Note: the PDK is modified. The flow below ran on IHP SG13G2 with a modified .lib file, in which the cells' delays, pin capacitances and power were randomly rescaled. The results are therefore not those of the original IHP SG13G2. The other PDK files (.lef, .gds, wire RC) are unchanged.

`src/rtl/alu_pkg.sv`:
```
// Shared opcode/state definitions for the ALU operation sequencer.
package alu_pkg;

  localparam int OP_W = 3;

  localparam logic [OP_W-1:0] OPC_ADD = 3'b000;
  localparam logic [OP_W-1:0] OPC_SUB = 3'b001;
  localparam logic [OP_W-1:0] OPC_AND = 3'b010;
  localparam logic [OP_W-1:0] OPC_OR  = 3'b011;
  localparam logic [OP_W-1:0] OPC_XOR = 3'b100;
  localparam logic [OP_W-1:0] OPC_SHL = 3'b101;
  localparam logic [OP_W-1:0] OPC_SHR = 3'b110;
  localparam logic [OP_W-1:0] OPC_MUL = 3'b111;

  typedef enum logic [OP_W-1:0] {
    OP_ADD = OPC_ADD,
    OP_SUB = OPC_SUB,
    OP_AND = OPC_AND,
    OP_OR  = OPC_OR,
    OP_XOR = OPC_XOR,
    OP_SHL = OPC_SHL,
    OP_SHR = OPC_SHR,
    OP_MUL = OPC_MUL
  } alu_op_e;

  typedef enum logic [1:0] {
    ST_IDLE = 2'b00,
    ST_EXEC = 2'b01,
    ST_DONE = 2'b10
  } alu_state_e;

  function automatic logic op_is_shift(input alu_op_e op);
    return (op == OP_SHL) || (op == OP_SHR);
  endfunction

endpackage

```
`src/rtl/alu_flag_gen.sv`:
```
// Result flag derivation; raw carry/overflow are masked per opcode.
// ALU_OP_SEQUENCER_MUL_EN selects whether MUL is a legal opcode.
module alu_flag_gen import alu_pkg::*; #(
  parameter int Nbits = 4
) (
  input  logic [Nbits-1:0] result,
  input  logic             carry,
  input  logic             overflow,
  input  alu_op_e          op,
  output logic             flag_zero,
  output logic             flag_neg,
  output logic             flag_carry,
  output logic             flag_ovf,
  output logic             flag_illegal
);

  // Per-opcode flag selection
  always_comb begin
    flag_zero    = (result == {Nbits{1'b0}});
    flag_neg     = result[Nbits-1];
    flag_carry   = 1'b0;
    flag_ovf     = 1'b0;
    flag_illegal = 1'b0;
    case (op)
      OP_ADD, OP_SUB: begin
        flag_carry = carry;
        flag_ovf   = overflow;
      end
      OP_SHL, OP_SHR: begin
        flag_carry = carry;
      end
      OP_MUL: begin
`ifdef ALU_OP_SEQUENCER_MUL_EN
        flag_carry = carry;
`else
        flag_illegal = 1'b1;
`endif
      end
      default: begin
        flag_carry = 1'b0;
        flag_ovf   = 1'b0;
      end
    endcase
  end

endmodule

```
`src/rtl/alu_op_sequencer.sv`:
```
// Multi-cycle ALU sequencer: IDLE accepts, EXEC iterates shifts/multiply, DONE holds result.
// Define ALU_OP_SEQUENCER_MUL_EN to build the shift-add multiplier; otherwise MUL is flagged illegal.
module alu_op_sequencer import alu_pkg::*; #(
  parameter int Nbits = 4
) (
  input  logic             CLK,
  input  logic             RST_N,
  input  logic             REQ_VALID,
  output logic             REQ_READY,
  input  logic [2:0]       REQ_OP,
  input  logic [Nbits-1:0] REQ_A,
  input  logic [Nbits-1:0] REQ_B,
  output logic             RES_VALID,
  input  logic             RES_READY,
  output logic [Nbits-1:0] RES_Y,
  output logic             FLAG_ZERO,
  output logic             FLAG_NEG,
  output logic             FLAG_CARRY,
  output logic             FLAG_OVF,
  output logic             FLAG_ILLEGAL,
  output logic             BUSY
);

  localparam int               CW      = $clog2(Nbits + 1);
  localparam logic [Nbits-1:0] NB_W    = Nbits'(Nbits);
  localparam logic [CW-1:0]    CNT_ONE = CW'(1);

  alu_state_e       state_r;
  alu_op_e          op_r;
  logic [Nbits-1:0] work_r;
  logic [Nbits-1:0] res_y_r;
  logic [CW-1:0]    cnt_r;
  logic             cout_r;
  logic             res_valid_r;
  logic             ready_r;
  logic             busy_r;
  logic             zero_r, neg_r, carry_r, ovf_r, illegal_r;

`ifdef ALU_OP_SEQUENCER_MUL_EN
  logic [Nbits-1:0] a_r;
  logic [Nbits-1:0] hi_r;
  logic [Nbits-1:0] step_hi_s;
  logic [Nbits:0]   step_sum_s;
`endif

  alu_op_e          req_op_s;
  alu_op_e          fin_op_s;
  logic [Nbits:0]   sum_s;
  logic [Nbits:0]   dif_s;
  logic [CW-1:0]    k_s;
  logic [CW-1:0]    load_cnt_s;
  logic [Nbits-1:0] load_work_s;
  logic [Nbits-1:0] idle_y_s;
  logic             idle_c_s;
  logic             idle_v_s;
  logic             multi_s;
  logic [Nbits-1:0] step_work_s;
  logic             step_c_s;
  logic [Nbits-1:0] fin_y_s;
  logic             fin_c_s;
  logic             fin_v_s;
  logic             f_zero_s, f_neg_s, f_carry_s, f_ovf_s, f_illegal_s;

  // Decode an incoming request: single-cycle results and multi-cycle setup
  always_comb begin
    req_op_s    = alu_op_e'(REQ_OP);
    k_s         = CW'(REQ_B % NB_W);
    sum_s       = {1'b0, REQ_A} + {1'b0, REQ_B};
    dif_s       = {1'b0, REQ_A} + {1'b0, ~REQ_B} + {{Nbits{1'b0}}, 1'b1};
    idle_y_s    = {Nbits{1'b0}};
    idle_c_s    = 1'b0;
    idle_v_s    = 1'b0;
    multi_s     = 1'b0;
    load_cnt_s  = {CW{1'b0}};
    load_work_s = REQ_A;
    case (req_op_s)
      OP_ADD: begin
        idle_y_s = sum_s[Nbits-1:0];
        idle_c_s = sum_s[Nbits];
        idle_v_s = (REQ_A[Nbits-1] == REQ_B[Nbits-1]) && (sum_s[Nbits-1] != REQ_A[Nbits-1]);
      end
      OP_SUB: begin
        // No carry-out of A + ~B + 1 means a borrow occurred
        idle_y_s = dif_s[Nbits-1:0];
        idle_c_s = ~dif_s[Nbits];
        idle_v_s = (REQ_A[Nbits-1] != REQ_B[Nbits-1]) && (dif_s[Nbits-1] != REQ_A[Nbits-1]);
      end
      OP_AND:  idle_y_s = REQ_A & REQ_B;
      OP_OR:   idle_y_s = REQ_A | REQ_B;
      OP_XOR:  idle_y_s = REQ_A ^ REQ_B;
      OP_SHL, OP_SHR: begin
        idle_y_s   = REQ_A;
        multi_s    = (k_s != {CW{1'b0}});
        load_cnt_s = k_s;
      end
      OP_MUL: begin
`ifdef ALU_OP_SEQUENCER_MUL_EN
        multi_s     = 1'b1;
        load_cnt_s  = CW'(Nbits);
        load_work_s = REQ_B;
`else
        idle_y_s = {Nbits{1'b0}};
`endif
      end
      default: idle_y_s = {Nbits{1'b0}};
    endcase
  end

  // One iteration step of the operation held in EXEC
  always_comb begin
    step_work_s = work_r;
    step_c_s    = cout_r;
`ifdef ALU_OP_SEQUENCER_MUL_EN
    step_sum_s = {1'b0, hi_r} + (work_r[0] ? {1'b0, a_r} : {(Nbits+1){1'b0}});
    step_hi_s  = hi_r;
`endif
    case (op_r)
      OP_SHL: begin
        step_work_s = {work_r[Nbits-2:0], 1'b0};
        step_c_s    = work_r[Nbits-1];
      end
      OP_SHR: begin
        step_work_s = {1'b0, work_r[Nbits-1:1]};
        step_c_s    = work_r[0];
      end
`ifdef ALU_OP_SEQUENCER_MUL_EN
      OP_MUL: begin
        // {hi, multiplier} shifts right; the low half collects product bits
        step_hi_s   = step_sum_s[Nbits:1];
        step_work_s = {step_sum_s[0], work_r[Nbits-1:1]};
        step_c_s    = |step_sum_s[Nbits:1];
      end
`endif
      default: begin
        step_work_s = work_r;
        step_c_s    = cout_r;
      end
    endcase
  end

  // Select what gets latched on entry to DONE
  always_comb begin
    if (state_r == ST_EXEC) begin
      fin_y_s  = step_work_s;
      fin_c_s  = step_c_s;
      fin_v_s  = 1'b0;
      fin_op_s = op_r;
    end else begin
      fin_y_s  = idle_y_s;
      fin_c_s  = idle_c_s;
      fin_v_s  = idle_v_s;
      fin_op_s = req_op_s;
    end
  end

  alu_flag_gen #(.Nbits(Nbits)) u_flag_gen (
    .result       (fin_y_s),
    .carry        (fin_c_s),
    .overflow     (fin_v_s),
    .op           (fin_op_s),
    .flag_zero    (f_zero_s),
    .flag_neg     (f_neg_s),
    .flag_carry   (f_carry_s),
    .flag_ovf     (f_ovf_s),
    .flag_illegal (f_illegal_s)
  );

  // Sequencer FSM with registered handshake, result and flags
  always_ff @(posedge CLK or negedge RST_N) begin
    if (!RST_N) begin
      state_r     <= ST_IDLE;
      op_r        <= OP_ADD;
      work_r      <= {Nbits{1'b0}};
      res_y_r     <= {Nbits{1'b0}};
      cnt_r       <= {CW{1'b0}};
      cout_r      <= 1'b0;
      res_valid_r <= 1'b0;
      ready_r     <= 1'b1;
      busy_r      <= 1'b0;
      zero_r      <= 1'b0;
      neg_r       <= 1'b0;
      carry_r     <= 1'b0;
      ovf_r       <= 1'b0;
      illegal_r   <= 1'b0;
`ifdef ALU_OP_SEQUENCER_MUL_EN
      a_r         <= {Nbits{1'b0}};
      hi_r        <= {Nbits{1'b0}};
`endif
    end else begin
      case (state_r)
        ST_IDLE: begin
          if (REQ_VALID) begin
            op_r    <= req_op_s;
            work_r  <= load_work_s;
            cout_r  <= 1'b0;
            ready_r <= 1'b0;
            busy_r  <= 1'b1;
`ifdef ALU_OP_SEQUENCER_MUL_EN
            a_r     <= REQ_A;
            hi_r    <= {Nbits{1'b0}};
`endif
            if (multi_s) begin
              state_r <= ST_EXEC;
              cnt_r   <= load_cnt_s;
            end else begin
              state_r     <= ST_DONE;
              res_valid_r <= 1'b1;
              res_y_r     <= fin_y_s;
              zero_r      <= f_zero_s;
              neg_r       <= f_neg_s;
              carry_r     <= f_carry_s;
              ovf_r       <= f_ovf_s;
              illegal_r   <= f_illegal_s;
            end
          end
        end
        ST_EXEC: begin
          cnt_r  <= cnt_r - CNT_ONE;
          work_r <= step_work_s;
          cout_r <= step_c_s;
`ifdef ALU_OP_SEQUENCER_MUL_EN
          hi_r   <= step_hi_s;
`endif
          if (cnt_r == CNT_ONE) begin
            state_r     <= ST_DONE;
            res_valid_r <= 1'b1;
            res_y_r     <= fin_y_s;
            zero_r      <= f_zero_s;
            neg_r       <= f_neg_s;
            carry_r     <= f_carry_s;
            ovf_r       <= f_ovf_s;
            illegal_r   <= f_illegal_s;
          end
        end
        ST_DONE: begin
          if (RES_READY) begin
            state_r     <= ST_IDLE;
            res_valid_r <= 1'b0;
            busy_r      <= 1'b0;
            ready_r     <= 1'b1;
          end
        end
        default: begin
          state_r     <= ST_IDLE;
          cnt_r       <= {CW{1'b0}};
          res_valid_r <= 1'b0;
          busy_r      <= 1'b0;
          ready_r     <= 1'b1;
        end
      endcase
    end
  end

  assign REQ_READY    = ready_r;
  assign RES_VALID    = res_valid_r;
  assign RES_Y        = res_y_r;
  assign BUSY         = busy_r;
  assign FLAG_ZERO    = zero_r;
  assign FLAG_NEG     = neg_r;
  assign FLAG_CARRY   = carry_r;
  assign FLAG_OVF     = ovf_r;
  assign FLAG_ILLEGAL = illegal_r;

endmodule

```
`config.mk`:
```
export PLATFORM = ihp-sg13g2
export DESIGN_NAME = alu_op_sequencer
export DESIGN_NICKNAME = d
export VERILOG_FILES = /design/src/rtl/alu_pkg.sv /design/src/rtl/alu_flag_gen.sv /design/src/rtl/alu_op_sequencer.sv
export SDC_FILE = /design/constraint.sdc
export NUM_CORES = 1
export LEC_CHECK = 0
export ABC_CLOCK_PERIOD_IN_PS = 1150
export BUFFER_PORTS_ARGS = -buffer_cell sg13g2_buf_2
export CAP_MARGIN = 20
export CORE_AREA = 18 18 90 108
export CTS_BUF_LIST = sg13g2_buf_4 sg13g2_buf_8 sg13g2_buf_16
export DETAILED_ROUTE_END_ITERATION = 8
export DIE_AREA = 0 0 108 126
export HOLD_SLACK_MARGIN = 0.15
export LIB_FILES = /design/modified/sg13g2_stdcell_typ_1p20V_25C.lib
export PLACE_DENSITY_LB_ADDON = 0.25
export REMOVE_ABC_BUFFERS = 1
export SYNTH_ARGS = -nofsm -noshare
export SYNTH_HDL_FRONTEND = slang
export SYNTH_SLANG_ARGS = --single-unit
```
`constraint.sdc`:
```
create_clock -name CLK -period 1.15 [get_ports CLK]
set_input_delay 0.0575 -clock CLK [delete_from_list [all_inputs] [get_ports CLK]]
set_output_delay 0.0575 -clock CLK [all_outputs]
set_load 0.01 [all_outputs]
```
`ihp-sg13g2_excerpts/config.mk`:
```
# Some lines of ihp-sg13g2/config.mk
# A value set with ?= is a default, which the design's own settings replace.
export DONT_USE_CELLS += \
sg13g2_lgcp_1 \
sg13g2_sighold \
sg13g2_slgcp_1 \
sg13g2_dfrbp_2
export MIN_ROUTING_LAYER    ?= Metal2
export MAX_ROUTING_LAYER    ?= Metal5
```
`ihp-sg13g2_excerpts/tech.lef`:
```
# Some lines of ihp-sg13g2/lef/sg13g2_tech.lef
LAYER Metal2
  TYPE ROUTING ;
  DIRECTION VERTICAL ;
  PITCH 0.48 ;
  WIDTH 0.20 ;
END Metal2
LAYER Metal3
  TYPE ROUTING ;
  DIRECTION HORIZONTAL ;
  PITCH 0.42 ;
  WIDTH 0.20 ;
END Metal3
LAYER Metal4
  TYPE ROUTING ;
  DIRECTION VERTICAL ;
  PITCH 0.48 ;
  WIDTH 0.20 ;
END Metal4
LAYER Metal5
  TYPE ROUTING ;
  DIRECTION HORIZONTAL ;
  PITCH 0.42 ;
  WIDTH 0.20 ;
END Metal5
# Some lines of ihp-sg13g2/lef/sg13g2_stdcell.lef
SITE CoreSite
  CLASS CORE ;
  SIZE 0.48 BY 3.78 ;
END CoreSite
```
`ihp-sg13g2_excerpts/setRC.tcl`:
```
# Some lines of ihp-sg13g2/setRC.tcl
# Resistance in kohm and capacitance in pF, per um of wire. Final timing uses extracted values instead.
set_layer_rc -layer Metal2 -resistance 2.53519E-03 -capacitance 1.69121E-04
set_layer_rc -layer Metal3 -resistance 1.54329E-03 -capacitance 1.82832E-04
set_layer_rc -layer Metal4 -resistance 6.31424E-04 -capacitance 1.66454E-04
set_layer_rc -layer Metal5 -resistance 6.84051E-04 -capacitance 8.57431E-05
set_wire_rc -signal -resistance 2.07259E-03 -capacitance 1.73072E-04
set_wire_rc -clock -resistance 2.48603E-03 -capacitance 1.44812E-04
```
`ihp-sg13g2_excerpts/modified/cells.lib`:
```
/* Modified .lib (not the original IHP SG13G2 values) */
/* Excerpt of the modified library that the flow read. Cells: for some kinds of gate, the type with
   the most instances after synthesis of the first run. It also covers part of the worst setup path
   after layout of the first run. Some of that path's arcs have their delay table, with only the
   index points near the path's slews and loads. Where several tables fit an arc's edges, the
   slowest sets its delay; tables that set no delay on this path are left out. Further tables are
   examples, with their first few index points only. Everything else is left out. */
/* /design/modified/sg13g2_stdcell_typ_1p20V_25C.lib (modified) */
library (sg13g2_stdcell_typ_1p20V_25C) {
  delay_model : table_lookup;
  capacitive_load_unit (1,pf);
  leakage_power_unit : "1pW";
  time_unit : "1ns";
  voltage_unit : "1V";
  input_threshold_pct_fall : 50;
  input_threshold_pct_rise : 50;
  nom_voltage : 1.2;
  output_threshold_pct_fall : 50;
  output_threshold_pct_rise : 50;
  slew_lower_threshold_pct_fall : 20;
  slew_lower_threshold_pct_rise : 20;
  slew_upper_threshold_pct_fall : 80;
  slew_upper_threshold_pct_rise : 80;
  power_lut_template (POWER_7x7ds1) {
    variable_1 : input_transition_time;
    variable_2 : total_output_net_capacitance;
  }
  lu_table_template (TIMING_DELAY_7x7ds1) {
    variable_1 : input_net_transition;
    variable_2 : total_output_net_capacitance;
  }
  power_lut_template (passive_POWER_7x1ds1) {
    variable_1 : input_transition_time;
  }
  cell (sg13g2_a21oi_1) {
    area : 9.072;
    cell_leakage_power : 130.504;
    pin (Y) {
      direction : "output";
      function : "!((A1*A2)+B1)";
      internal_power () {
        related_pin : "B1";
        rise_power (POWER_7x7ds1) {
          index_1 ("0.0186, 0.0966");
          index_2 ("0.001, 0.0234");
          values ( \
            "0.00189611, 0.00227442", \
            "0.00184585, 0.00206401" \
          );
        }
      }
    }
    pin (A1) {
      direction : "input";
      capacitance : 0.00337559;
    }
    pin (A2) {
      direction : "input";
      capacitance : 0.00341543;
    }
    pin (B1) {
      direction : "input";
      capacitance : 0.00322368;
    }
  }
  cell (sg13g2_a221oi_1) {
    area : 14.5152;
    pin (Y) {
      direction : "output";
      function : "!((A1*A2)+(B1*B2)+C1)";
      timing () {
        related_pin : "C1";
        timing_sense : negative_unate;
        timing_type : combinational;
        when : "(!A1 * !A2 * B1 * !B2)";
        cell_fall (TIMING_DELAY_7x7ds1) {
          index_1 ("0.0186, 0.0966, 0.174");
          index_2 ("0.001, 0.0234");
          values ( \
            "0.0168613, 0.0513616", \
            "0.033665, 0.0825721", \
            "0.0427414, 0.106092" \
          );
        }
      }
    }
    pin (A1) {
      direction : "input";
      capacitance : 0.00332254;
    }
    pin (A2) {
      direction : "input";
      capacitance : 0.00336277;
    }
    pin (B1) {
      direction : "input";
      capacitance : 0.00327547;
    }
    pin (B2) {
      direction : "input";
      capacitance : 0.00338306;
    }
    pin (C1) {
      direction : "input";
      capacitance : 0.00319861;
    }
  }
  cell (sg13g2_and2_1) {
    area : 9.072;
    cell_leakage_power : 129.353;
    pin (X) {
      direction : "output";
      function : "(A*B)";
    }
    pin (A) {
      direction : "input";
      capacitance : 0.00254256;
    }
    pin (B) {
      direction : "input";
      capacitance : 0.00253612;
    }
  }
  cell (sg13g2_and3_1) {
    area : 12.7008;
    pin (X) {
      direction : "output";
      function : "(A*B*C)";
      timing () {
        related_pin : "C";
        timing_sense : positive_unate;
        timing_type : combinational;
        cell_rise (TIMING_DELAY_7x7ds1) {
          index_1 ("0.0186, 0.0966");
          index_2 ("0.001, 0.0234");
          values ( \
            "0.117381, 0.203289", \
            "0.15048, 0.237133" \
          );
        }
      }
    }
    pin (A) {
      direction : "input";
      capacitance : 0.00253572;
    }
    pin (B) {
      direction : "input";
      capacitance : 0.00251441;
    }
    pin (C) {
      direction : "input";
      capacitance : 0.00252248;
    }
  }
  cell (sg13g2_buf_2) {
    area : 9.072;
    pin (X) {
      direction : "output";
      function : "A";
      timing () {
        related_pin : "A";
        timing_sense : positive_unate;
        timing_type : combinational;
        cell_rise (TIMING_DELAY_7x7ds1) {
          index_1 ("0.0186, 0.0966");
          index_2 ("0.001, 0.0468");
          values ( \
            "0.0448546, 0.100962", \
            "0.0748067, 0.131778" \
          );
        }
      }
    }
    pin (A) {
      direction : "input";
      capacitance : 0.00337885;
    }
  }
  cell (sg13g2_buf_4) {
    area : 14.5152;
    cell_leakage_power : 586.996;
    pin (X) {
      direction : "output";
      function : "A";
    }
    pin (A) {
      direction : "input";
      capacitance : 0.00477577;
    }
  }
  cell (sg13g2_dfrbpq_1) {
    area : 48.9888;
    cell_leakage_power : 765.774;
    pin (Q) {
      direction : "output";
      function : "IQ";
      timing () {
        related_pin : "CLK";
        timing_sense : non_unate;
        timing_type : rising_edge;
        cell_rise (TIMING_DELAY_7x7ds1) {
          index_1 ("0.0186, 0.0966, 0.174");
          index_2 ("0.001, 0.0234, 0.039");
          values ( \
            "0.151623, 0.214909, 0.256926", \
            "0.188067, 0.251911, 0.29404", \
            "0.212965, 0.276693, 0.318811" \
          );
        }
      }
    }
    pin (CLK) {
      direction : "input";
      capacitance : 0.00393295;
      internal_power () {
        rise_power (passive_POWER_7x1ds1) {
          index_1 ("0.0186, 0.0966");
          values ( \
            "0.0111573, 0.0107671" \
          );
        }
      }
    }
    pin (D) {
      direction : "input";
      capacitance : 0.00201586;
    }
    pin (RESET_B) {
      direction : "input";
      capacitance : 0.00722306;
    }
    ff (IQ,IQN) {
      clear : "RESET_B'";
      clocked_on : "CLK";
      next_state : "D";
    }
  }
  cell (sg13g2_inv_1) {
    area : 5.4432;
    cell_leakage_power : 92.6147;
    pin (Y) {
      direction : "output";
      function : "!(A)";
      timing () {
        related_pin : "A";
        timing_sense : negative_unate;
        timing_type : combinational;
        cell_rise (TIMING_DELAY_7x7ds1) {
          index_1 ("0.0186, 0.0966, 0.174");
          index_2 ("0.001, 0.0234");
          values ( \
            "0.0183026, 0.0755582", \
            "0.0354517, 0.113367", \
            "0.0440188, 0.143317" \
          );
        }
      }
    }
    pin (A) {
      direction : "input";
      capacitance : 0.00355564;
    }
  }
  cell (sg13g2_mux2_1) {
    area : 18.144;
    cell_leakage_power : 266.046;
    pin (X) {
      direction : "output";
      function : "(!S*A0)+(S*A1)";
      timing () {
        related_pin : "S";
        timing_sense : negative_unate;
        timing_type : combinational;
        when : "(A0 * !A1)";
        cell_fall (TIMING_DELAY_7x7ds1) {
          index_1 ("0.0186, 0.0966, 0.174");
          index_2 ("0.001, 0.0234");
          values ( \
            "0.149696, 0.221059", \
            "0.185751, 0.257037", \
            "0.208727, 0.279885" \
          );
        }
      }
    }
    pin (A0) {
      direction : "input";
      capacitance : 0.00275274;
    }
    pin (A1) {
      direction : "input";
      capacitance : 0.00285576;
    }
    pin (S) {
      direction : "input";
      capacitance : 0.00499981;
    }
  }
  cell (sg13g2_nand2_1) {
    area : 7.2576;
    cell_leakage_power : 124.306;
    pin (Y) {
      direction : "output";
      function : "!(A*B)";
      timing () {
        related_pin : "A";
        timing_sense : negative_unate;
        timing_type : combinational;
        cell_rise (TIMING_DELAY_7x7ds1) {
          index_1 ("0.0186, 0.0966");
          index_2 ("0.001, 0.0234, 0.039");
          values ( \
            "0.0145395, 0.0555906, 0.0832614", \
            "0.0279716, 0.0828883, 0.111546" \
          );
        }
      }
    }
    pin (A) {
      direction : "input";
      capacitance : 0.0031168;
    }
    pin (B) {
      direction : "input";
      capacitance : 0.00321637;
    }
  }
  cell (sg13g2_nor2_1) {
    area : 7.2576;
    cell_leakage_power : 161.701;
    pin (Y) {
      direction : "output";
      function : "!(A+B)";
    }
    pin (A) {
      direction : "input";
      capacitance : 0.00407451;
    }
    pin (B) {
      direction : "input";
      capacitance : 0.00391154;
    }
  }
  cell (sg13g2_nor2_2) {
    area : 10.8864;
    pin (Y) {
      direction : "output";
      function : "!(A+B)";
      timing () {
        related_pin : "B";
        timing_sense : negative_unate;
        timing_type : combinational;
        cell_rise (TIMING_DELAY_7x7ds1) {
          index_1 ("0.0186, 0.0966, 0.174");
          index_2 ("0.001, 0.0234");
          values ( \
            "0.0319927, 0.102297", \
            "0.0531324, 0.137239", \
            "0.0640104, 0.166461" \
          );
        }
      }
    }
    pin (A) {
      direction : "input";
      capacitance : 0.00777645;
    }
    pin (B) {
      direction : "input";
      capacitance : 0.00750979;
    }
  }
  cell (sg13g2_o21ai_1) {
    area : 9.072;
    cell_leakage_power : 208.956;
    pin (Y) {
      direction : "output";
      function : "!((A1+A2)*B1)";
      timing () {
        related_pin : "A1";
        timing_sense : negative_unate;
        timing_type : combinational;
        cell_fall (TIMING_DELAY_7x7ds1) {
          index_1 ("0.0186, 0.0966, 0.174");
          index_2 ("0.001, 0.0234, 0.039");
          values ( \
            "0.031513, 0.0961411, 0.140145", \
            "0.0497843, 0.120057, 0.16438", \
            "0.0611225, 0.140283, 0.186356" \
          );
        }
      }
      internal_power () {
        related_pin : "B1";
        rise_power (POWER_7x7ds1) {
          index_1 ("0.0186, 0.0966");
          index_2 ("0.001, 0.0234");
          values ( \
            "0.00138091, 0.00179967", \
            "0.00125586, 0.00160722" \
          );
        }
      }
    }
    pin (A1) {
      direction : "input";
      capacitance : 0.00407958;
    }
    pin (A2) {
      direction : "input";
      capacitance : 0.00404213;
    }
    pin (B1) {
      direction : "input";
      capacitance : 0.00388365;
    }
  }
  cell (sg13g2_or2_1) {
    area : 9.072;
    cell_leakage_power : 114.895;
    pin (X) {
      direction : "output";
      function : "(A+B)";
      timing () {
        related_pin : "A";
        timing_sense : positive_unate;
        timing_type : combinational;
        cell_rise (TIMING_DELAY_7x7ds1) {
          index_1 ("0.0186, 0.0966");
          index_2 ("0.001, 0.0234, 0.039");
          values ( \
            "0.064258, 0.139469, 0.188982", \
            "0.106625, 0.182432, 0.232006" \
          );
        }
      }
    }
    pin (A) {
      direction : "input";
      capacitance : 0.00291312;
    }
    pin (B) {
      direction : "input";
      capacitance : 0.0027106;
    }
  }
  cell (sg13g2_xnor2_1) {
    area : 14.5152;
    cell_leakage_power : 257.092;
    pin (Y) {
      direction : "output";
      function : "!(A^B)";
      timing () {
        related_pin : "A";
        timing_sense : non_unate;
        timing_type : combinational;
        cell_rise (TIMING_DELAY_7x7ds1) {
          index_1 ("0.0186, 0.0966, 0.174");
          index_2 ("0.001, 0.0234");
          values ( \
            "0.0456927, 0.156589", \
            "0.0688278, 0.18361", \
            "0.0831996, 0.206948" \
          );
        }
      }
    }
    pin (A) {
      direction : "input";
      capacitance : 0.00562179;
    }
    pin (B) {
      direction : "input";
      capacitance : 0.00508831;
    }
  }
}
```
(results with the modified .lib)
Yosys cells after proc, flatten, opt, wreduce, memory -nomap -nowiden --
Index checks and enable logic that the tools add are counted.
Word-level totals: bits of input ports 15, bits in registers 25
Operators by class: $add $sub $neg 4, equality and inequality tests 25, multiplexer cells 59, reduce and logical (&&, ||, !) cells 18, bitwise logic cells 7
Operator list (number):
- $mux W1 | 28
- $pmux W4 S7 | 1
- $eq A3 B3 Y1 const B | 9
- $pmux W4 S2 | 3
- $mux W4 | 5
- $pmux W1 S2 | 9
- $add A4 B4 Y5 | 2
- $mux W2 | 5
- $eq A3 B1 Y1 const B | 3
- $mux W3 | 3
- $pmux W1 S3 | 3
- $pmux W3 S3 | 1
- $reduce_and A3 Y1 | 3
- $ne A2 B2 Y1 const B | 4
- $reduce_and A4 Y1 | 2
- $eq A3 B2 Y1 const B | 2
- $logic_not A3 Y1 | 2
- $pmux W2 S3 | 1
- $add A5 B1 Y5 const B | 1
- $and A4 B4 Y4 | 1
- $logic_not A4 Y1 | 1
- $not A4 Y4 | 1
- $or A4 B4 Y4 | 1
- $reduce_and A2 Y1 | 2
- other kinds (14) | 20

Longest topological paths before layout --
Gate-level depths: netlist of the first run.
depth after elaboration 11, mapped depth 9

Modules after synthesis --
Synthesis of the first run repeated with hierarchy kept, for this count alone.
Unflattened totals: cell total of the unflattened synthesis 254, area total of the unflattened synthesis 3474.2 um^2
By module, submodules not included:
- alu_op_sequencer | seq. area each 1224.7 um^2, area each 3379.9 um^2, times used 1, cells an instance 245
- alu_flag_gen | seq. area each 0.0 um^2, area each 94.3 um^2, times used 1, cells an instance 9

Least setup slack after synthesis of the first run --
OpenSTA, ideal clock, no wires.
path kind reg-to-reg, from register state_r[0], to register illegal_r, in the netlist FLAG_ILLEGAL, setup slack 0.264 ns, cell stages (with the launch flop) 7, arrival time 0.772 ns, period minus slack after synthesis 0.886 ns, setup time 0.113 ns, data required time 1.037 ns, cells stage by stage dfrbpq_1 > nor2b_2 > a22oi_1 > nand2_2 > buf_2 > a21oi_1 > a21o_1
On the way: longest elaborated chain between the ends 7, elaborated cells on any way between the ends 14, those cells by class 5 x eq/ne; 6 x mux; 3 x reduce/logical
Ends and longest elaborated chain:
- from (decl) | line alu_op_sequencer.sv:28 | alu_state_e state_r;
- from (signal assigned) | line alu_op_sequencer.sv:171 | state_r <= ST_IDLE;
- from (signal assigned) | line alu_op_sequencer.sv:203 | state_r <= ST_EXEC;
- from (signal assigned) | line alu_op_sequencer.sv:206 | state_r <= ST_DONE;
- $eq A2 B1 Y1 | line alu_op_sequencer.sv:143, alu_op_sequencer.sv:190
- $mux W3 | line alu_op_sequencer.sv:143 | if (state_r == ST_EXEC) begin
- $eq A3 B3 Y1 | line alu_flag_gen.sv:24 | case (op)
- $mux W1 | line alu_flag_gen.sv:24
- $mux W1 | line alu_op_sequencer.sv:202 | if (multi_s) begin
- $mux W1 | line alu_op_sequencer.sv:192 | if (REQ_VALID) begin
- $pmux W1 S2 | line alu_op_sequencer.sv:190 | case (state_r)
- to (signal assigned) | line alu_op_sequencer.sv:213 | illegal_r <= f_illegal_s;
- to (signal assigned) | line alu_op_sequencer.sv:232 | illegal_r <= f_illegal_s;
- to (decl) | line alu_op_sequencer.sv:37 | logic zero_r, neg_r, carry_r, ovf_r, illegal_r;
Parallel ways exist; a longest one is shown, timed or not. The select of a mux whose other input is x is not followed. A chain may end at the register's enable or synchronous reset.

Worst setup path in the final report of the first run --
from input port REQ_B[0], to register ovf_r, in the netlist FLAG_OVF
On the way: longest elaborated chain between the ends 11, elaborated cells on any way between the ends 19, those cells by class 3 x add/sub; 3 x eq/ne; 8 x mux; 1 x bitwise; 4 x reduce/logical
Ends and longest elaborated chain:
- from (decl) | line alu_op_sequencer.sv:12 | input logic [Nbits-1:0] REQ_B,
- $not A4 Y4 | line alu_op_sequencer.sv:69 | dif_s = {1'b0, REQ_A} + {1'b0, ~REQ_B} + {{Nbits{1'b0}}, 1'b1};
- $add A4 B4 Y5 | line alu_op_sequencer.sv:69
- $add A5 B1 Y5 | line alu_op_sequencer.sv:69
- $ne A1 B1 Y1 | line alu_op_sequencer.sv:86 | idle_v_s = (REQ_A[Nbits-1] != REQ_B[Nbits-1]) && (dif_s[Nbits-1] != REQ_A[Nbits-1]);
- $logic_and A1 B1 Y1 | line alu_op_sequencer.sv:86
- $pmux W1 S2 | line alu_op_sequencer.sv:76 | case (req_op_s)
- $mux W1 | line alu_op_sequencer.sv:143
- $mux W1 | line alu_flag_gen.sv:24
- $mux W1 | line alu_op_sequencer.sv:202
- $mux W1 | line alu_op_sequencer.sv:192
- $pmux W1 S2 | line alu_op_sequencer.sv:190
- to (signal assigned) | line alu_op_sequencer.sv:212 | ovf_r <= f_ovf_s;
- to (signal assigned) | line alu_op_sequencer.sv:231 | ovf_r <= f_ovf_s;
- to (decl) | line alu_op_sequencer.sv:37
Parallel ways exist; a longest one is shown, timed or not. The select of a mux whose other input is x is not followed.

Use of the excerpt's cells after synthesis of the first run --
Instances and area:
- o21ai_1 | number 33, area of all instances 299.4 um^2
- nand2_1 | number 27, area of all instances 196.0 um^2
- dfrbpq_1 | number 24, area of all instances 1175.7 um^2
- a21oi_1 | number 23, area of all instances 208.7 um^2
- nor2_1 | number 21, area of all instances 152.4 um^2
- inv_1 | number 14, area of all instances 76.2 um^2
- a221oi_1 | number 9, area of all instances 130.6 um^2
- mux2_1 | number 8, area of all instances 145.2 um^2
- buf_4 | number 8, area of all instances 116.1 um^2
- xnor2_1 | number 6, area of all instances 87.1 um^2
- and2_1 | number 4, area of all instances 36.3 um^2
- or2_1 | number 4, area of all instances 36.3 um^2
- buf_2 | number 3, area of all instances 27.2 um^2
- and3_1 | number 2, area of all instances 25.4 um^2
- nor2_2 | number 1, area of all instances 10.9 um^2
- other types (19) | number 79, area of all instances 845.2 um^2
- all cells | number 266, area of all instances 3568.6 um^2

Slew, load and delay along the final worst setup path of the first run --
Extracted parasitics: loads include the wires, and delays are computed at the effective capacitance, not at the whole load.
Launch: path kind input-to-reg, input arrival 0.0575 ns
Arc by arc:
- dlygate4sd3_1 | timing arc A->X, edges rise->rise, wire delay to the input 0.0000 ns, slew at the input 0.0001 ns, output load 0.0046 pF, arc delay 0.2782 ns
- buf_2 | timing arc A->X, edges rise->rise, wire delay to the input 0.0000 ns, slew at the input 0.0320 ns, output load 0.0319 pF, arc delay 0.0876 ns
- and3_1 | timing arc C->X, edges rise->rise, wire delay to the input 0.0003 ns, slew at the input 0.0594 ns, output load 0.0060 pF, arc delay 0.1540 ns
- a221oi_1 | timing arc C1->Y, edges rise->fall, wire delay to the input 0.0001 ns, slew at the input 0.0483 ns, output load 0.0040 pF, arc delay 0.0286 ns
- buf_2 | timing arc A->X, edges fall->fall, wire delay to the input 0.0000 ns, slew at the input 0.0499 ns, output load 0.0194 pF, arc delay 0.0803 ns
- nor2_2 | timing arc B->Y, edges fall->rise, wire delay to the input 0.0002 ns, slew at the input 0.0337 ns, output load 0.0210 pF, arc delay 0.1010 ns
- mux2_1 | timing arc S->X, edges rise->fall, wire delay to the input 0.0002 ns, slew at the input 0.1080 ns, output load 0.0050 pF, arc delay 0.2019 ns
- o21ai_1 | timing arc A2->Y, edges fall->rise, wire delay to the input 0.0000 ns, slew at the input 0.0438 ns, output load 0.0059 pF, arc delay 0.0698 ns
- o21ai_1 | timing arc A1->Y, edges rise->fall, wire delay to the input 0.0001 ns, slew at the input 0.0653 ns, output load 0.0031 pF, arc delay 0.0488 ns
At the end point: arrival time 1.1086 ns, data required time 1.1998 ns, setup slack 0.0911 ns

(results with the modified .lib)
==> results of run 1 <==
## report_power, final
part | internal, mW | total [mW] | switching [mW]
clock | 0.131 | 0.358 | 0.226
sequential | 1.62 | 1.86 | 0.231
combinational | 0.493 | 1.27 | 0.780
total | 2.25 | 3.49 | 1.24
## worst max-delay path by stage
stage	start	endpoint	slack, ns	cells past startpoint
6_report	REQ_B[0]	FLAG_OVF$_DFFE_PN0P_	0.09	9
5_1_grt	REQ_B[0]	FLAG_ZERO$_DFFE_PN0P_	0.009	10
4_1_cts	REQ_B[0]	FLAG_NEG$_DFFE_PN0P_	0.04	10
3_5_place_dp	op_r[1]$_DFFE_PN0P_	FLAG_NEG$_DFFE_PN0P_	0.09	7
3_3_place_gp	op_r[1]$_DFFE_PN0P_	FLAG_CARRY$_DFFE_PN0P_	0.15	8
2_1_floorplan	op_r[1]$_DFFE_PN0P_	RES_Y[1]$_DFFE_PN0P_	0.13	5
## cell families (layout without fill, tap and decap cells)
| group | count (synthesis) | after routing |
|---|---|---|
| xor gates and xnor gates | 6 | 6 |
| muxes | 8 | 8 |
| and+or+nand+nor | 111 | 111 |
| buffers and inverters | 31 | 83 |
| DFF | 24 | 24 |
| AOI/OAI and AO/OA | 86 | 86 |
## per-stage QoR
stage	total power, mW	utilization (%)	setup WS [ns]
after floorplan	2.608	-	0.1279
after global placement	3.075	61.77	0.1508
after detailed placement	3.113	61.77	0.09448
after CTS	3.474	64.25	0.03528
after global routing	3.695	64.66	0.009418
final	3.486	64.66	0.09114
## area by class of cell
type	count	area (um2)
clock buffers	5	72.58
fillers	343	2197
inverters	15	83.46
multi-input cells	211	2121
flip-flops and latches	24	1176
repair buffers	63	567.9
## cells in the final DEF, fill, tap and decap left out, types with 3 or more instances in the layout
| cell type | instances |
|---|---|
| sg13g2_a21o_1 | 12 |
| sg13g2_a22oi_1 | 8 |
| sg13g2_nand3b_1 | 3 |
| sg13g2_buf_4 | 6 |
| sg13g2_nand3_1 | 6 |
| sg13g2_nor3_1 | 8 |
| sg13g2_a21oi_1 | 23 |
| sg13g2_nor2_1 | 21 |
| sg13g2_mux2_1 | 8 |
| sg13g2_buf_2 | 32 |
| sg13g2_xnor2_1 | 6 |
| sg13g2_o21ai_1 | 33 |
| sg13g2_inv_1 | 14 |
| sg13g2_a221oi_1 | 9 |
| sg13g2_nand2_1 | 27 |
| sg13g2_nand4_1 | 5 |
| sg13g2_buf_1 | 25 |
| sg13g2_dlygate4sd3_1 | 5 |
| sg13g2_nor2b_1 | 7 |
| sg13g2_nand2b_1 | 11 |
| sg13g2_or2_1 | 4 |
| sg13g2_and2_1 | 4 |
| sg13g2_dfrbpq_1 | 24 |
## worst max-delay path, stage by stage
cell                  delay, ns
sg13g2_dlygate4sd3_1       0.28
sg13g2_buf_2               0.09
sg13g2_and3_1              0.15
sg13g2_a221oi_1            0.03
sg13g2_buf_2               0.08
sg13g2_nor2_2              0.10
sg13g2_mux2_1              0.20
sg13g2_o21ai_1             0.07
sg13g2_o21ai_1             0.05
## cell usage after synthesis (7+ instances only)
library cell	count	area share, %
sg13g2_a21o_1	12	4.3
sg13g2_inv_1	14	2.1
sg13g2_nor3_1	9	2.3
sg13g2_nand2_1	27	5.5
sg13g2_a221oi_1	9	3.7
sg13g2_a21oi_1	23	5.8
sg13g2_mux2_1	8	4.1
sg13g2_nor2_1	21	4.3
sg13g2_a22oi_1	8	2.4
sg13g2_o21ai_1	33	8.4
sg13g2_nand2b_1	11	2.8
sg13g2_buf_4	8	3.3
sg13g2_dfrbpq_1	24	33
sg13g2_nor2b_1	7	1.8
## layer usage
layer	vias up	track usage [%]	wire [um]
Metal4	2	0.1806	276
Metal2	922	21.42	4063
Metal5	-	0	16
Metal3	57	9.680	2771
Metal1	1062	-	-
## sequential cells by signal, indices dropped and copies added (netlist names)
name and count:
BUSY 1, FLAG_CARRY 1, FLAG_ILLEGAL 1, FLAG_NEG 1, FLAG_OVF 1, FLAG_ZERO 1
REQ_READY 1, RES_VALID 1, RES_Y 3, cnt_r 3, cout_r 1, op_r 3
state_r 2, work_r 4
## what timing repair did
action,in CTS,in global routing
hold buffers,5,0
endpoints found under the hold margin,12,0
endpoints found under the setup margin,0,2
gates resized for setup,0,2
setup buffers,0,2
==> impl_metrics.xml, run 1 <==
<?xml version="1.0" encoding="UTF-8"?>
<metrics>
  <group name="setup_path">
    <metric name="critical_path.max_fanout" unit="">7</metric>
    <metric name="worst_r2r_startpoint" unit="">op_r[1]$_DFFE_PN0P_</metric>
    <metric name="timing.rr.end" unit="">FLAG_CARRY$_DFFE_PN0P_</metric>
    <metric name="reg2regPathDepth" unit="">8</metric>
    <metric name="worst_ep_arrival_time" unit="ns">1.11</metric>
    <metric name="worst_ep_required_time" unit="ns">1.20</metric>
    <metric name="worst_setup_path_end_kind" unit="">register</metric>
    <metric name="timing_worst_setup_path_type" unit="">in2reg</metric>
    <metric name="worstSetupStartpointType" unit="">input pin</metric>
    <metric name="reg2reg_slack" unit="ns">0.10</metric>
  </group>
  <group name="clocking">
    <metric name="tritoncts" unit="">built</metric>
    <metric name="clock_path_buffers" unit="">2</metric>
    <metric name="cts_inserted_buffers" unit="">5</metric>
    <metric name="htreeDepth" unit="">2</metric>
    <metric name="clkTransAtPathRegs" unit="ns">0.04</metric>
    <metric name="cts-root-buf" unit="">sg13g2_buf_4</metric>
    <metric name="insertion_delay" unit="ns">0.16</metric>
    <metric name="clock_sinks" unit="">24</metric>
  </group>
  <group name="placed_design">
    <metric name="port_buffers" unit="">26</metric>
    <metric name="placed_cells" unit="">306</metric>
    <metric name="half_perimeter_wire_length_of_the_detailed_placement_result" unit="um">5624</metric>
    <metric name="routabilityCongestion" unit="">0.5068</metric>
    <metric name="dpl-instance-area" unit="um2">3841</metric>
  </group>
  <group name="status">
    <metric name="status" unit="">complete, no violations</metric>
  </group>
  <group name="sta">
    <metric name="fanout_violations" unit="">0</metric>
    <metric name="final.min_clock_period" unit="ns">1.059</metric>
    <metric name="highest_achievable_clock_rate" unit="MHz">944.4</metric>
    <metric name="timing_worst_slew_pin_value" unit="ns">0.2407</metric>
    <metric name="hold_ws" unit="ns">0.1633</metric>
    <metric name="finalSetupTns" unit="ns">0</metric>
    <metric name="timing_hold_violations_final" unit="">0</metric>
    <metric name="grt_setup_unrepaired" unit="">false</metric>
    <metric name="setup_viol" unit="">0</metric>
    <metric name="final_cycle_utilization_of_the_critical_path" unit="%">92.07</metric>
    <metric name="worst_clk_skew" unit="ns">0.007297</metric>
    <metric name="max_slew_margin" unit="%">90.40</metric>
    <metric name="timing_max_transition_violations_final" unit="">0</metric>
  </group>
  <group name="synth">
    <metric name="synth_cell_types" unit="">34</metric>
    <metric name="post_synthesis_area_per_instance" unit="um2">13.42</metric>
    <metric name="mappedNetlistArea" unit="um2">3569</metric>
    <metric name="combinational_family_with_the_most_area_after_synthesis" unit="">simple AND/OR/NAND/NOR gates</metric>
    <metric name="synthesis.instances" unit="">266</metric>
    <metric name="ys_warn_count" unit="">1</metric>
    <metric name="synth-main-ff-cell" unit="">sg13g2_dfrbpq_1</metric>
    <metric name="yosys_register_bits" unit="">24</metric>
    <metric name="yosys-mux-area-fraction" unit="%">4.067</metric>
    <metric name="synth-seq-area-share" unit="%">32.95</metric>
    <metric name="area_fraction_in_compound_gates_after_synthesis" unit="%">25.01</metric>
    <metric name="synth_xor_xnor_area_share" unit="%">2.440</metric>
    <metric name="synth_simple_gate_area_share" unit="%">27.71</metric>
  </group>
  <group name="floorplan">
    <metric name="initial_utilization" unit="%">57.40</metric>
    <metric name="ioPinCount" unit="">27</metric>
    <metric name="fp.coreArea" unit="um2">6218</metric>
    <metric name="num_rows" unit="">23</metric>
    <metric name="dieWidth" unit="um">108</metric>
    <metric name="die_h" unit="um">126</metric>
    <metric name="tap-cell-count" unit="">0</metric>
    <metric name="die_area" unit="um2">13610</metric>
  </group>
  <group name="grt">
    <metric name="grt_max_degree" unit="">9</metric>
    <metric name="number_of_antenna_violations_at_the_first_check_in_global_routing" unit="">0</metric>
    <metric name="grt_pass1_vias" unit="">1928</metric>
    <metric name="first_pass_grt_wire_length" unit="um">11590</metric>
    <metric name="grt_overflow" unit="">0</metric>
    <metric name="globalRouteTotalUtil" unit="%">7.360</metric>
  </group>
  <group name="worst_hold_path">
    <metric name="hold_path_class" unit="">in2reg</metric>
    <metric name="timing.hold.worst_endpoint" unit="">FLAG_ZERO$_DFFE_PN0P_</metric>
    <metric name="holdCritStartpoint" unit="">REQ_OP[0]</metric>
    <metric name="min_delay_path_depth" unit="">5</metric>
  </group>
  <group name="final_layout">
    <metric name="syn_to_final_growth" unit="%">12.66</metric>
    <metric name="layout-drive-gt1-share" unit="%">15.41</metric>
    <metric name="fin_cells" unit="">318</metric>
    <metric name="num_antenna_cells" unit="">0</metric>
    <metric name="layout.nets" unit="">335</metric>
    <metric name="final_area" unit="um2">4021</metric>
  </group>
  <group name="routing">
    <metric name="wl_per_instance" unit="um">22.41</metric>
    <metric name="drt-vias-per-instance" unit="">6.425</metric>
    <metric name="detailroute.via_count" unit="">2043</metric>
    <metric name="final_antenna_net_count" unit="">0</metric>
    <metric name="drtIter0Drc" unit="">156</metric>
    <metric name="wirelength" unit="um">7127</metric>
    <metric name="drc_errors" unit="">0</metric>
    <metric name="drt_pre_antenna_iters" unit="">4</metric>
  </group>
  <group name="pwr">
    <metric name="ir_worst_vdd" unit="uV">8938</metric>
    <metric name="power.density" unit="nW/um2">867.0</metric>
    <metric name="p_leak" unit="nW">197.3</metric>
  </group>
  <group name="run">
    <metric name="timing.max_cap.violations" unit="">0</metric>
  </group>
</metrics>
Power figures use the tool's default switching activity.
==> inputs of run 2 (changes only) <==
--- a/config.mk
+++ b/config.mk
@@ -5,13 +5,14 @@
 export SDC_FILE = /design/constraint.sdc
 export NUM_CORES = 1
 export LEC_CHECK = 0
+export ABC_AREA = 1
 export ABC_CLOCK_PERIOD_IN_PS = 1150
 export BUFFER_PORTS_ARGS = -buffer_cell sg13g2_buf_2
 export CAP_MARGIN = 20
-export CORE_AREA = 18 18 90 108
+export CORE_AREA = 18 18 87 104
 export CTS_BUF_LIST = sg13g2_buf_4 sg13g2_buf_8 sg13g2_buf_16
 export DETAILED_ROUTE_END_ITERATION = 8
-export DIE_AREA = 0 0 108 126
+export DIE_AREA = 0 0 105 122
 export HOLD_SLACK_MARGIN = 0.15
 export LIB_FILES = /design/modified/sg13g2_stdcell_typ_1p20V_25C.lib
 export PLACE_DENSITY_LB_ADDON = 0.25
(results with the modified .lib)
==> run 2 against run 1 <==
  * Core utilization is 1.0 points higher
  * Die area is 5.9% lower
  * Non-clock buffer count is 13 lower
  * Clock skew is 0.0034 ns lower
  * Sequential cell count stayed put
  * Clock power is 4% lower
  * Critical endpoint is now RES_Y[0]$_DFFE_PN0P_
  * Area after synthesis is 11% lower
  * Synthesized cell count is 1.9% higher
  * Critical path type unchanged
  * First-iteration DRC count is 5.1% higher
  * Critical path depth is 1 higher
  * Final area is 6.8% lower
==> impl_metrics.xml, run 2 <==
<?xml version="1.0" encoding="UTF-8"?>
<metrics>
  <group name="status">
    <metric name="status" unit="">complete, no violations</metric>
  </group>
  <group name="routing">
    <metric name="drtIter0Drc" unit="">164</metric>
    <metric name="wl_per_instance" unit="um">20.55</metric>
    <metric name="drc_errors" unit="">0</metric>
    <metric name="detailroute.via_count" unit="">1938</metric>
    <metric name="drt-vias-per-instance" unit="">6.019</metric>
    <metric name="routed-wl-metal3" unit="um">2585</metric>
    <metric name="final_antenna_net_count" unit="">0</metric>
    <metric name="drt-metal2-wl" unit="um">3555</metric>
    <metric name="metal4_wirelength" unit="um">474</metric>
    <metric name="wirelength" unit="um">6616</metric>
    <metric name="drt_pre_antenna_iters" unit="">4</metric>
  </group>
  <group name="setup_path">
    <metric name="worst_r2r_startpoint" unit="">state_r[1]$_DFFE_PN0P_</metric>
    <metric name="worstSetupStartpointType" unit="">input pin</metric>
    <metric name="timing_worst_setup_path_type" unit="">in2reg</metric>
    <metric name="worst_ep_arrival_time" unit="ns">1.08</metric>
    <metric name="reg2reg_slack" unit="ns">0.13</metric>
    <metric name="critical_path.max_fanout" unit="">8</metric>
    <metric name="timing.critical_path.from" unit="">REQ_OP[2]</metric>
    <metric name="worstSetupEndpoint" unit="">RES_Y[0]$_DFFE_PN0P_</metric>
    <metric name="worst_ep_required_time" unit="ns">1.19</metric>
    <metric name="worst_setup_path_end_kind" unit="">register</metric>
    <metric name="reg2regPathDepth" unit="">4</metric>
    <metric name="timing.rr.end" unit="">op_r[2]$_DFFE_PN0P_</metric>
  </group>
  <group name="sta">
    <metric name="finalSetupTns" unit="ns">0</metric>
    <metric name="max_slew_margin" unit="%">90.26</metric>
    <metric name="fanout_violations" unit="">0</metric>
    <metric name="setup_viol" unit="">0</metric>
    <metric name="hold_ws" unit="ns">0.2354</metric>
    <metric name="final.min_clock_period" unit="ns">1.039</metric>
    <metric name="timing_worst_slew_pin_value" unit="ns">0.2442</metric>
    <metric name="timing_max_transition_violations_final" unit="">0</metric>
    <metric name="timing_hold_violations_final" unit="">0</metric>
    <metric name="highest_achievable_clock_rate" unit="MHz">962.8</metric>
    <metric name="final_cycle_utilization_of_the_critical_path" unit="%">90.32</metric>
    <metric name="worst_clk_skew" unit="ns">0.003903</metric>
    <metric name="grt_setup_unrepaired" unit="">false</metric>
  </group>
  <group name="grt">
    <metric name="grt_max_degree" unit="">9</metric>
    <metric name="grt_overflow" unit="">0</metric>
    <metric name="globalRouteTotalUtil" unit="%">7.854</metric>
    <metric name="first_pass_grt_wire_length" unit="um">11120</metric>
    <metric name="grt_pass1_vias" unit="">1832</metric>
    <metric name="number_of_antenna_violations_at_the_first_check_in_global_routing" unit="">0</metric>
  </group>
  <group name="synth">
    <metric name="synth.most_common_cell" unit="">sg13g2_nand2_1</metric>
    <metric name="synth-seq-area-share" unit="%">37.03</metric>
    <metric name="synth_cell_types" unit="">24</metric>
    <metric name="ys_warn_count" unit="">1</metric>
    <metric name="leading_area_contributor_after_synthesis" unit="">sg13g2_dfrbpq_1</metric>
    <metric name="yosys_register_bits" unit="">24</metric>
    <metric name="mappedNetlistArea" unit="um2">3175</metric>
    <metric name="post_synthesis_area_per_instance" unit="um2">11.72</metric>
    <metric name="synth-main-ff-cell" unit="">sg13g2_dfrbpq_1</metric>
    <metric name="synth_top_area_share" unit="%">37.03</metric>
    <metric name="synth.top_cells.by_area" unit="">sg13g2_dfrbpq_1, sg13g2_nand2_1, sg13g2_nand3_1</metric>
    <metric name="ys_top_cells_by_count" unit="">sg13g2_nand2_1, sg13g2_inv_1, sg13g2_nand3_1, sg13g2_o21ai_1, sg13g2_dfrbpq_1</metric>
    <metric name="synthesis.instances" unit="">271</metric>
  </group>
  <group name="clocking">
    <metric name="cts-root-buf" unit="">sg13g2_buf_4</metric>
    <metric name="cts_inserted_buffers" unit="">5</metric>
    <metric name="clkTransAtPathRegs" unit="ns">0.04</metric>
    <metric name="postCtsSetupBuffers" unit="">0</metric>
    <metric name="clock_sinks" unit="">24</metric>
    <metric name="tritoncts" unit="">built</metric>
    <metric name="insertion_delay" unit="ns">0.16</metric>
    <metric name="htreeDepth" unit="">2</metric>
    <metric name="postCtsHoldBufs" unit="">14</metric>
    <metric name="clock_path_buffers" unit="">2</metric>
    <metric name="cts_repair_resize_count" unit="">0</metric>
  </group>
  <group name="placed_design">
    <metric name="port_buffers" unit="">26</metric>
    <metric name="dpl-instance-area" unit="um2">3447</metric>
    <metric name="routabilityCongestion" unit="">0.4888</metric>
    <metric name="half_perimeter_wire_length_of_the_detailed_placement_result" unit="um">5258</metric>
  </group>
  <group name="final_layout">
    <metric name="largest_register_ffs" unit="">4</metric>
    <metric name="multiInputGateArea" unit="um2">1678</metric>
    <metric name="layout.nets" unit="">339</metric>
    <metric name="fillers" unit="">333</metric>
    <metric name="final_core_util" unit="%">65.67</metric>
    <metric name="final_area" unit="um2">3749</metric>
    <metric name="top_register" unit="">work_r</metric>
    <metric name="mostFrequentLayoutCell" unit="">sg13g2_nand2_1</metric>
    <metric name="syn_to_final_growth" unit="%">18.06</metric>
    <metric name="final-seq-area" unit="um2">1176</metric>
    <metric name="layout-drive-gt1-share" unit="%">15.22</metric>
    <metric name="mostFrequentLayoutCells" unit="">sg13g2_nand2_1, sg13g2_inv_1, sg13g2_nand3_1</metric>
    <metric name="num_antenna_cells" unit="">0</metric>
  </group>
  <group name="floorplan">
    <metric name="die_area" unit="um2">12810</metric>
    <metric name="initial_utilization" unit="%">55.63</metric>
    <metric name="ioPinCount" unit="">27</metric>
    <metric name="die_h" unit="um">122</metric>
    <metric name="fp.coreArea" unit="um2">5708</metric>
    <metric name="dieWidth" unit="um">105</metric>
    <metric name="num_rows" unit="">22</metric>
    <metric name="tap-cell-count" unit="">0</metric>
  </group>
  <group name="pwr">
    <metric name="p_leak" unit="nW">177.7</metric>
    <metric name="finalPower" unit="mW">3.616</metric>
    <metric name="power.density" unit="nW/um2">964.8</metric>
    <metric name="ir_worst_vdd" unit="uV">17940</metric>
  </group>
  <group name="worst_hold_path">
    <metric name="hold_path_class" unit="">in2reg</metric>
    <metric name="holdCritStartpoint" unit="">REQ_B[3]</metric>
  </group>
  <group name="run">
    <metric name="timing.max_cap.violations" unit="">0</metric>
  </group>
</metrics>
-- run 2: cell count changes after synthesis, sizes merged, moves of 10 or more --
cell,before,now
a21o,12,2
buf,16,4
inv,15,48
nand2,29,88
nand3,6,33
nor2,22,4
-- run 2: per-layer routing --
metal	part of all wire, %	GRT usage, %
Metal2	54	22.20
Metal3	39	10.66
Metal4	7.2	0.2354
Metal5	0	0
-- run 2: area by class of cell --
class	instances	area share, %
Clock buffer	5	1.936
Inverter	48	7.551
Multi-Input combinational cell	195	44.77
Sequential cell	24	31.36
Timing Repair Buffer	50	14.38
-- run 2: where the power goes --
group          switching (mW)  internal, mW
registers               0.187          1.67
logic                   0.913         0.500
clock network           0.211         0.131
-- run 2: cell families (layout without fill, tap and decap cells) --
kind of cell / after synthesis / in the layout / synth area share (%)
DFF: 24 / 24 / 37.03
AOI/OAI and AO/OA: 55 / 55 / 16.57
and+or+nand+nor: 138 / 138 / 35.37
buffers and inverters: 52 / 103 / 10.11
xor gates and xnor gates: 2 / 2 / 0.9143
-- run 2: how the worst min path moves through the flow --
stage,endpoint,depth (start not counted)
after CTS,FLAG_OVF$_DFFE_PN0P_,7
after detailed placement,state_r[1]$_DFFE_PN0P_,2
final,FLAG_OVF$_DFFE_PN0P_,7
after global routing,FLAG_OVF$_DFFE_PN0P_,7
after floorplan,state_r[1]$_DFFE_PN0P_,1
after global placement,state_r[1]$_DFFE_PN0P_,2
-- run 2: worst max-delay path, cell delays in order --
cell and delay (ns):
sg13g2_dlygate4sd3_1 0.29, sg13g2_buf_2 0.09, sg13g2_inv_4 0.05, sg13g2_a21oi_2 0.08, sg13g2_nand4_1 0.12, sg13g2_nand3_1 0.09, sg13g2_buf_1 0.12, sg13g2_buf_1 0.12
sg13g2_nand2_1 0.04, sg13g2_o21ai_1 0.02
-- run 2: stage by stage --
step	setup WS, ns	instances
floorplan	0.06163	267
global placement	0.2184	303
detailed placement	0.1694	303
CTS	0.1324	322
global route	0.02582	322
finish	0.1113	322
==> inputs of run 3 (changes only) <==
--- a/config.mk
+++ b/config.mk
@@ -7,7 +7,7 @@
 export LEC_CHECK = 0
 export ABC_AREA = 1
 export ABC_CLOCK_PERIOD_IN_PS = 1150
-export BUFFER_PORTS_ARGS = -buffer_cell sg13g2_buf_2
+export BUFFER_PORTS_ARGS = -buffer_cell sg13g2_buf_4
 export CAP_MARGIN = 20
 export CORE_AREA = 18 18 87 104
 export CTS_BUF_LIST = sg13g2_buf_4 sg13g2_buf_8 sg13g2_buf_16
(results with the modified .lib)
==> run 3 against run 2 <==
  * First-iteration DRC count is 1.8% lower
  * Global-route usage is 0.49 points lower
  * Final area is 4.2% higher
  * Sequential power hardly changed
  * Sequential cell count stayed put
  * Fmax is 0.59% higher
  * Largest power group unchanged
==> impl_metrics.xml, run 3 (synthesis results as in run 2) <==
<?xml version="1.0" encoding="UTF-8"?>
<metrics>
  <group name="clocking">
    <metric name="tritoncts" unit="">built</metric>
    <metric name="insertion_delay" unit="ns">0.16</metric>
    <metric name="cts-root-buf" unit="">sg13g2_buf_4</metric>
    <metric name="clock_path_buffers" unit="">2</metric>
    <metric name="htreeDepth" unit="">2</metric>
    <metric name="clock_sinks" unit="">24</metric>
    <metric name="clkTransAtPathRegs" unit="ns">0.04</metric>
    <metric name="cts_inserted_buffers" unit="">5</metric>
    <metric name="postCtsSetupBuffers" unit="">0</metric>
    <metric name="cts_repair_resize_count" unit="">0</metric>
  </group>
  <group name="routing">
    <metric name="drc_errors" unit="">0</metric>
    <metric name="drt_pre_antenna_iters" unit="">4</metric>
    <metric name="wl_per_instance" unit="um">19.32</metric>
    <metric name="drtIter0Drc" unit="">161</metric>
    <metric name="drt-vias-per-instance" unit="">5.808</metric>
    <metric name="detailroute.via_count" unit="">1876</metric>
    <metric name="wirelength" unit="um">6239</metric>
    <metric name="final_antenna_net_count" unit="">0</metric>
  </group>
  <group name="setup_path">
    <metric name="worstSetupStartpointType" unit="">register</metric>
    <metric name="worst_ep_arrival_time" unit="ns">1.08</metric>
    <metric name="worst_r2r_startpoint" unit="">state_r[1]$_DFFE_PN0P_</metric>
    <metric name="timing_worst_setup_path_type" unit="">reg2reg</metric>
    <metric name="worst_setup_path_end_kind" unit="">register</metric>
    <metric name="reg2reg_slack" unit="ns">0.12</metric>
    <metric name="reg2regPathDepth" unit="">4</metric>
    <metric name="timing.rr.end" unit="">op_r[2]$_DFFE_PN0P_</metric>
    <metric name="critical_path.max_fanout" unit="">8</metric>
    <metric name="worst_ep_required_time" unit="ns">1.20</metric>
  </group>
  <group name="status">
    <metric name="status" unit="">complete, no violations</metric>
  </group>
  <group name="final_layout">
    <metric name="mostFrequentLayoutCell" unit="">sg13g2_nand2_1</metric>
    <metric name="mostFrequentLayoutCells" unit="">sg13g2_nand2_1, sg13g2_inv_1, sg13g2_nand3_1</metric>
    <metric name="layout-drive-gt1-share" unit="%">14.86</metric>
    <metric name="num_antenna_cells" unit="">0</metric>
    <metric name="top_register" unit="">work_r</metric>
    <metric name="layout.nets" unit="">340</metric>
    <metric name="final_area" unit="um2">3905</metric>
    <metric name="syn_to_final_growth" unit="%">22.97</metric>
    <metric name="largest_register_ffs" unit="">4</metric>
  </group>
  <group name="grt">
    <metric name="number_of_antenna_violations_at_the_first_check_in_global_routing" unit="">0</metric>
    <metric name="grt_pass1_vias" unit="">1727</metric>
    <metric name="grt_overflow" unit="">0</metric>
    <metric name="grt_max_degree" unit="">9</metric>
    <metric name="first_pass_grt_wire_length" unit="um">10320</metric>
    <metric name="globalRouteTotalUtil" unit="%">7.363</metric>
  </group>
  <group name="placed_design">
    <metric name="port_buffers" unit="">26</metric>
    <metric name="half_perimeter_wire_length_of_the_detailed_placement_result" unit="um">5019</metric>
    <metric name="routabilityCongestion" unit="">0.4885</metric>
    <metric name="dpl-instance-area" unit="um2">3587</metric>
    <metric name="dpl_worst_slack" unit="ns">0.1627</metric>
  </group>
  <group name="sta">
    <metric name="fanout_violations" unit="">0</metric>
    <metric name="finalSetupTns" unit="ns">0</metric>
    <metric name="highest_achievable_clock_rate" unit="MHz">968.5</metric>
    <metric name="grt_setup_unrepaired" unit="">false</metric>
    <metric name="timing_max_transition_violations_final" unit="">0</metric>
    <metric name="max_slew_margin" unit="%">89.60</metric>
    <metric name="timing_hold_violations_final" unit="">0</metric>
    <metric name="timing_worst_slew_pin_value" unit="ns">0.2609</metric>
    <metric name="final.min_clock_period" unit="ns">1.033</metric>
    <metric name="worst_clk_skew" unit="ns">0.003505</metric>
    <metric name="setup_viol" unit="">0</metric>
    <metric name="post-route-worst-setup-slack" unit="ns">0.1175</metric>
    <metric name="final_cycle_utilization_of_the_critical_path" unit="%">89.78</metric>
  </group>
  <group name="floorplan">
    <metric name="initial_utilization" unit="%">55.63</metric>
    <metric name="num_rows" unit="">22</metric>
    <metric name="die_area" unit="um2">12810</metric>
    <metric name="dieWidth" unit="um">105</metric>
    <metric name="tap-cell-count" unit="">0</metric>
    <metric name="fp.coreArea" unit="um2">5708</metric>
    <metric name="die_h" unit="um">122</metric>
    <metric name="ioPinCount" unit="">27</metric>
  </group>
  <group name="pwr">
    <metric name="power.density" unit="nW/um2">944.1</metric>
    <metric name="p_leak" unit="nW">177.0</metric>
    <metric name="ir_worst_vdd" unit="uV">20930</metric>
  </group>
  <group name="worst_hold_path">
    <metric name="holdCritStartpoint" unit="">REQ_B[3]</metric>
    <metric name="timing.hold.worst_endpoint" unit="">FLAG_OVF$_DFFE_PN0P_</metric>
    <metric name="hold_path_class" unit="">in2reg</metric>
    <metric name="min_delay_path_depth" unit="">7</metric>
  </group>
  <group name="run">
    <metric name="timing.max_cap.violations" unit="">0</metric>
  </group>
</metrics>
## run 3: cell count changes in the layout (fill, tap and decap cells not counted), sizes merged
cell / change
dlygate4sd3: +1
## run 3: layout make-up
class                   count  area [um2]
multi-input cells         195        1678
flip-flops and latches     24        1176
clock buffers               5       72.58
repair buffers             51       694.9
inverters                  48       283.0
fillers                   312        1804
## run 3: worst max-delay path by stage
stage / from / endpoint / depth (start not counted)
4_1_cts: REQ_OP[2] / FLAG_ILLEGAL$_DFFE_PN0P_ / 10
6_report: state_r[1]$_DFFE_PN0P_ / op_r[2]$_DFFE_PN0P_ / 4
5_1_grt: state_r[1]$_DFFE_PN0P_ / op_r[0]$_DFFE_PN0P_ / 4
3_3_place_gp: state_r[1]$_DFFE_PN0P_ / FLAG_ILLEGAL$_DFFE_PN0P_ / 8
2_1_floorplan: state_r[1]$_DFFE_PN0P_ / FLAG_OVF$_DFFE_PN0P_ / 8
3_5_place_dp: state_r[1]$_DFFE_PN0P_ / FLAG_ILLEGAL$_DFFE_PN0P_ / 8
## run 3: power breakdown
part	switching, mW	internal (mW)
registers	0.194	1.68
logic	0.901	0.578
clock network	0.207	0.131
total	1.30	2.38
## run 3: critical path, cell delays in order, from the launching register on
cell                  delay, ns
sg13g2_dfrbpq_1            0.23
sg13g2_nor2_2              0.13
sg13g2_nand2_1             0.16
sg13g2_o21ai_1             0.09
sg13g2_dlygate4sd3_1       0.31
## run 3: through the flow
| step | utilization, % | hold WS [ns] | cells | power, mW |
|---|---|---|---|---|
| 6_report | 68.40 | 0.2242 | 323 | 3.686 |
| 5_1_grt | 68.40 | 0.2541 | 323 | 3.945 |
| 4_1_cts | 68.40 | 0.2339 | 323 | 3.692 |
| 3_5_place_dp | 62.84 | 0.1883 | 303 | 3.277 |
| 3_3_place_gp | 62.84 | 0.1958 | 303 | 3.255 |
| 2_1_floorplan | - | 0.1240 | 267 | 2.755 |
## run 3: routing by layer
metal	wire [um]	track usage [%]	vias up
Metal5	0	0	-
Metal3	2459	9.825	55
Metal1	-	-	995
Metal4	286	0	0
Metal2	3493	21.26	826
## run 3: repair_timing
action,4_1_cts,5_1_grt
hold buffers,15,0
endpoints found under the setup margin,0,0
hold endpoints to repair,18,0
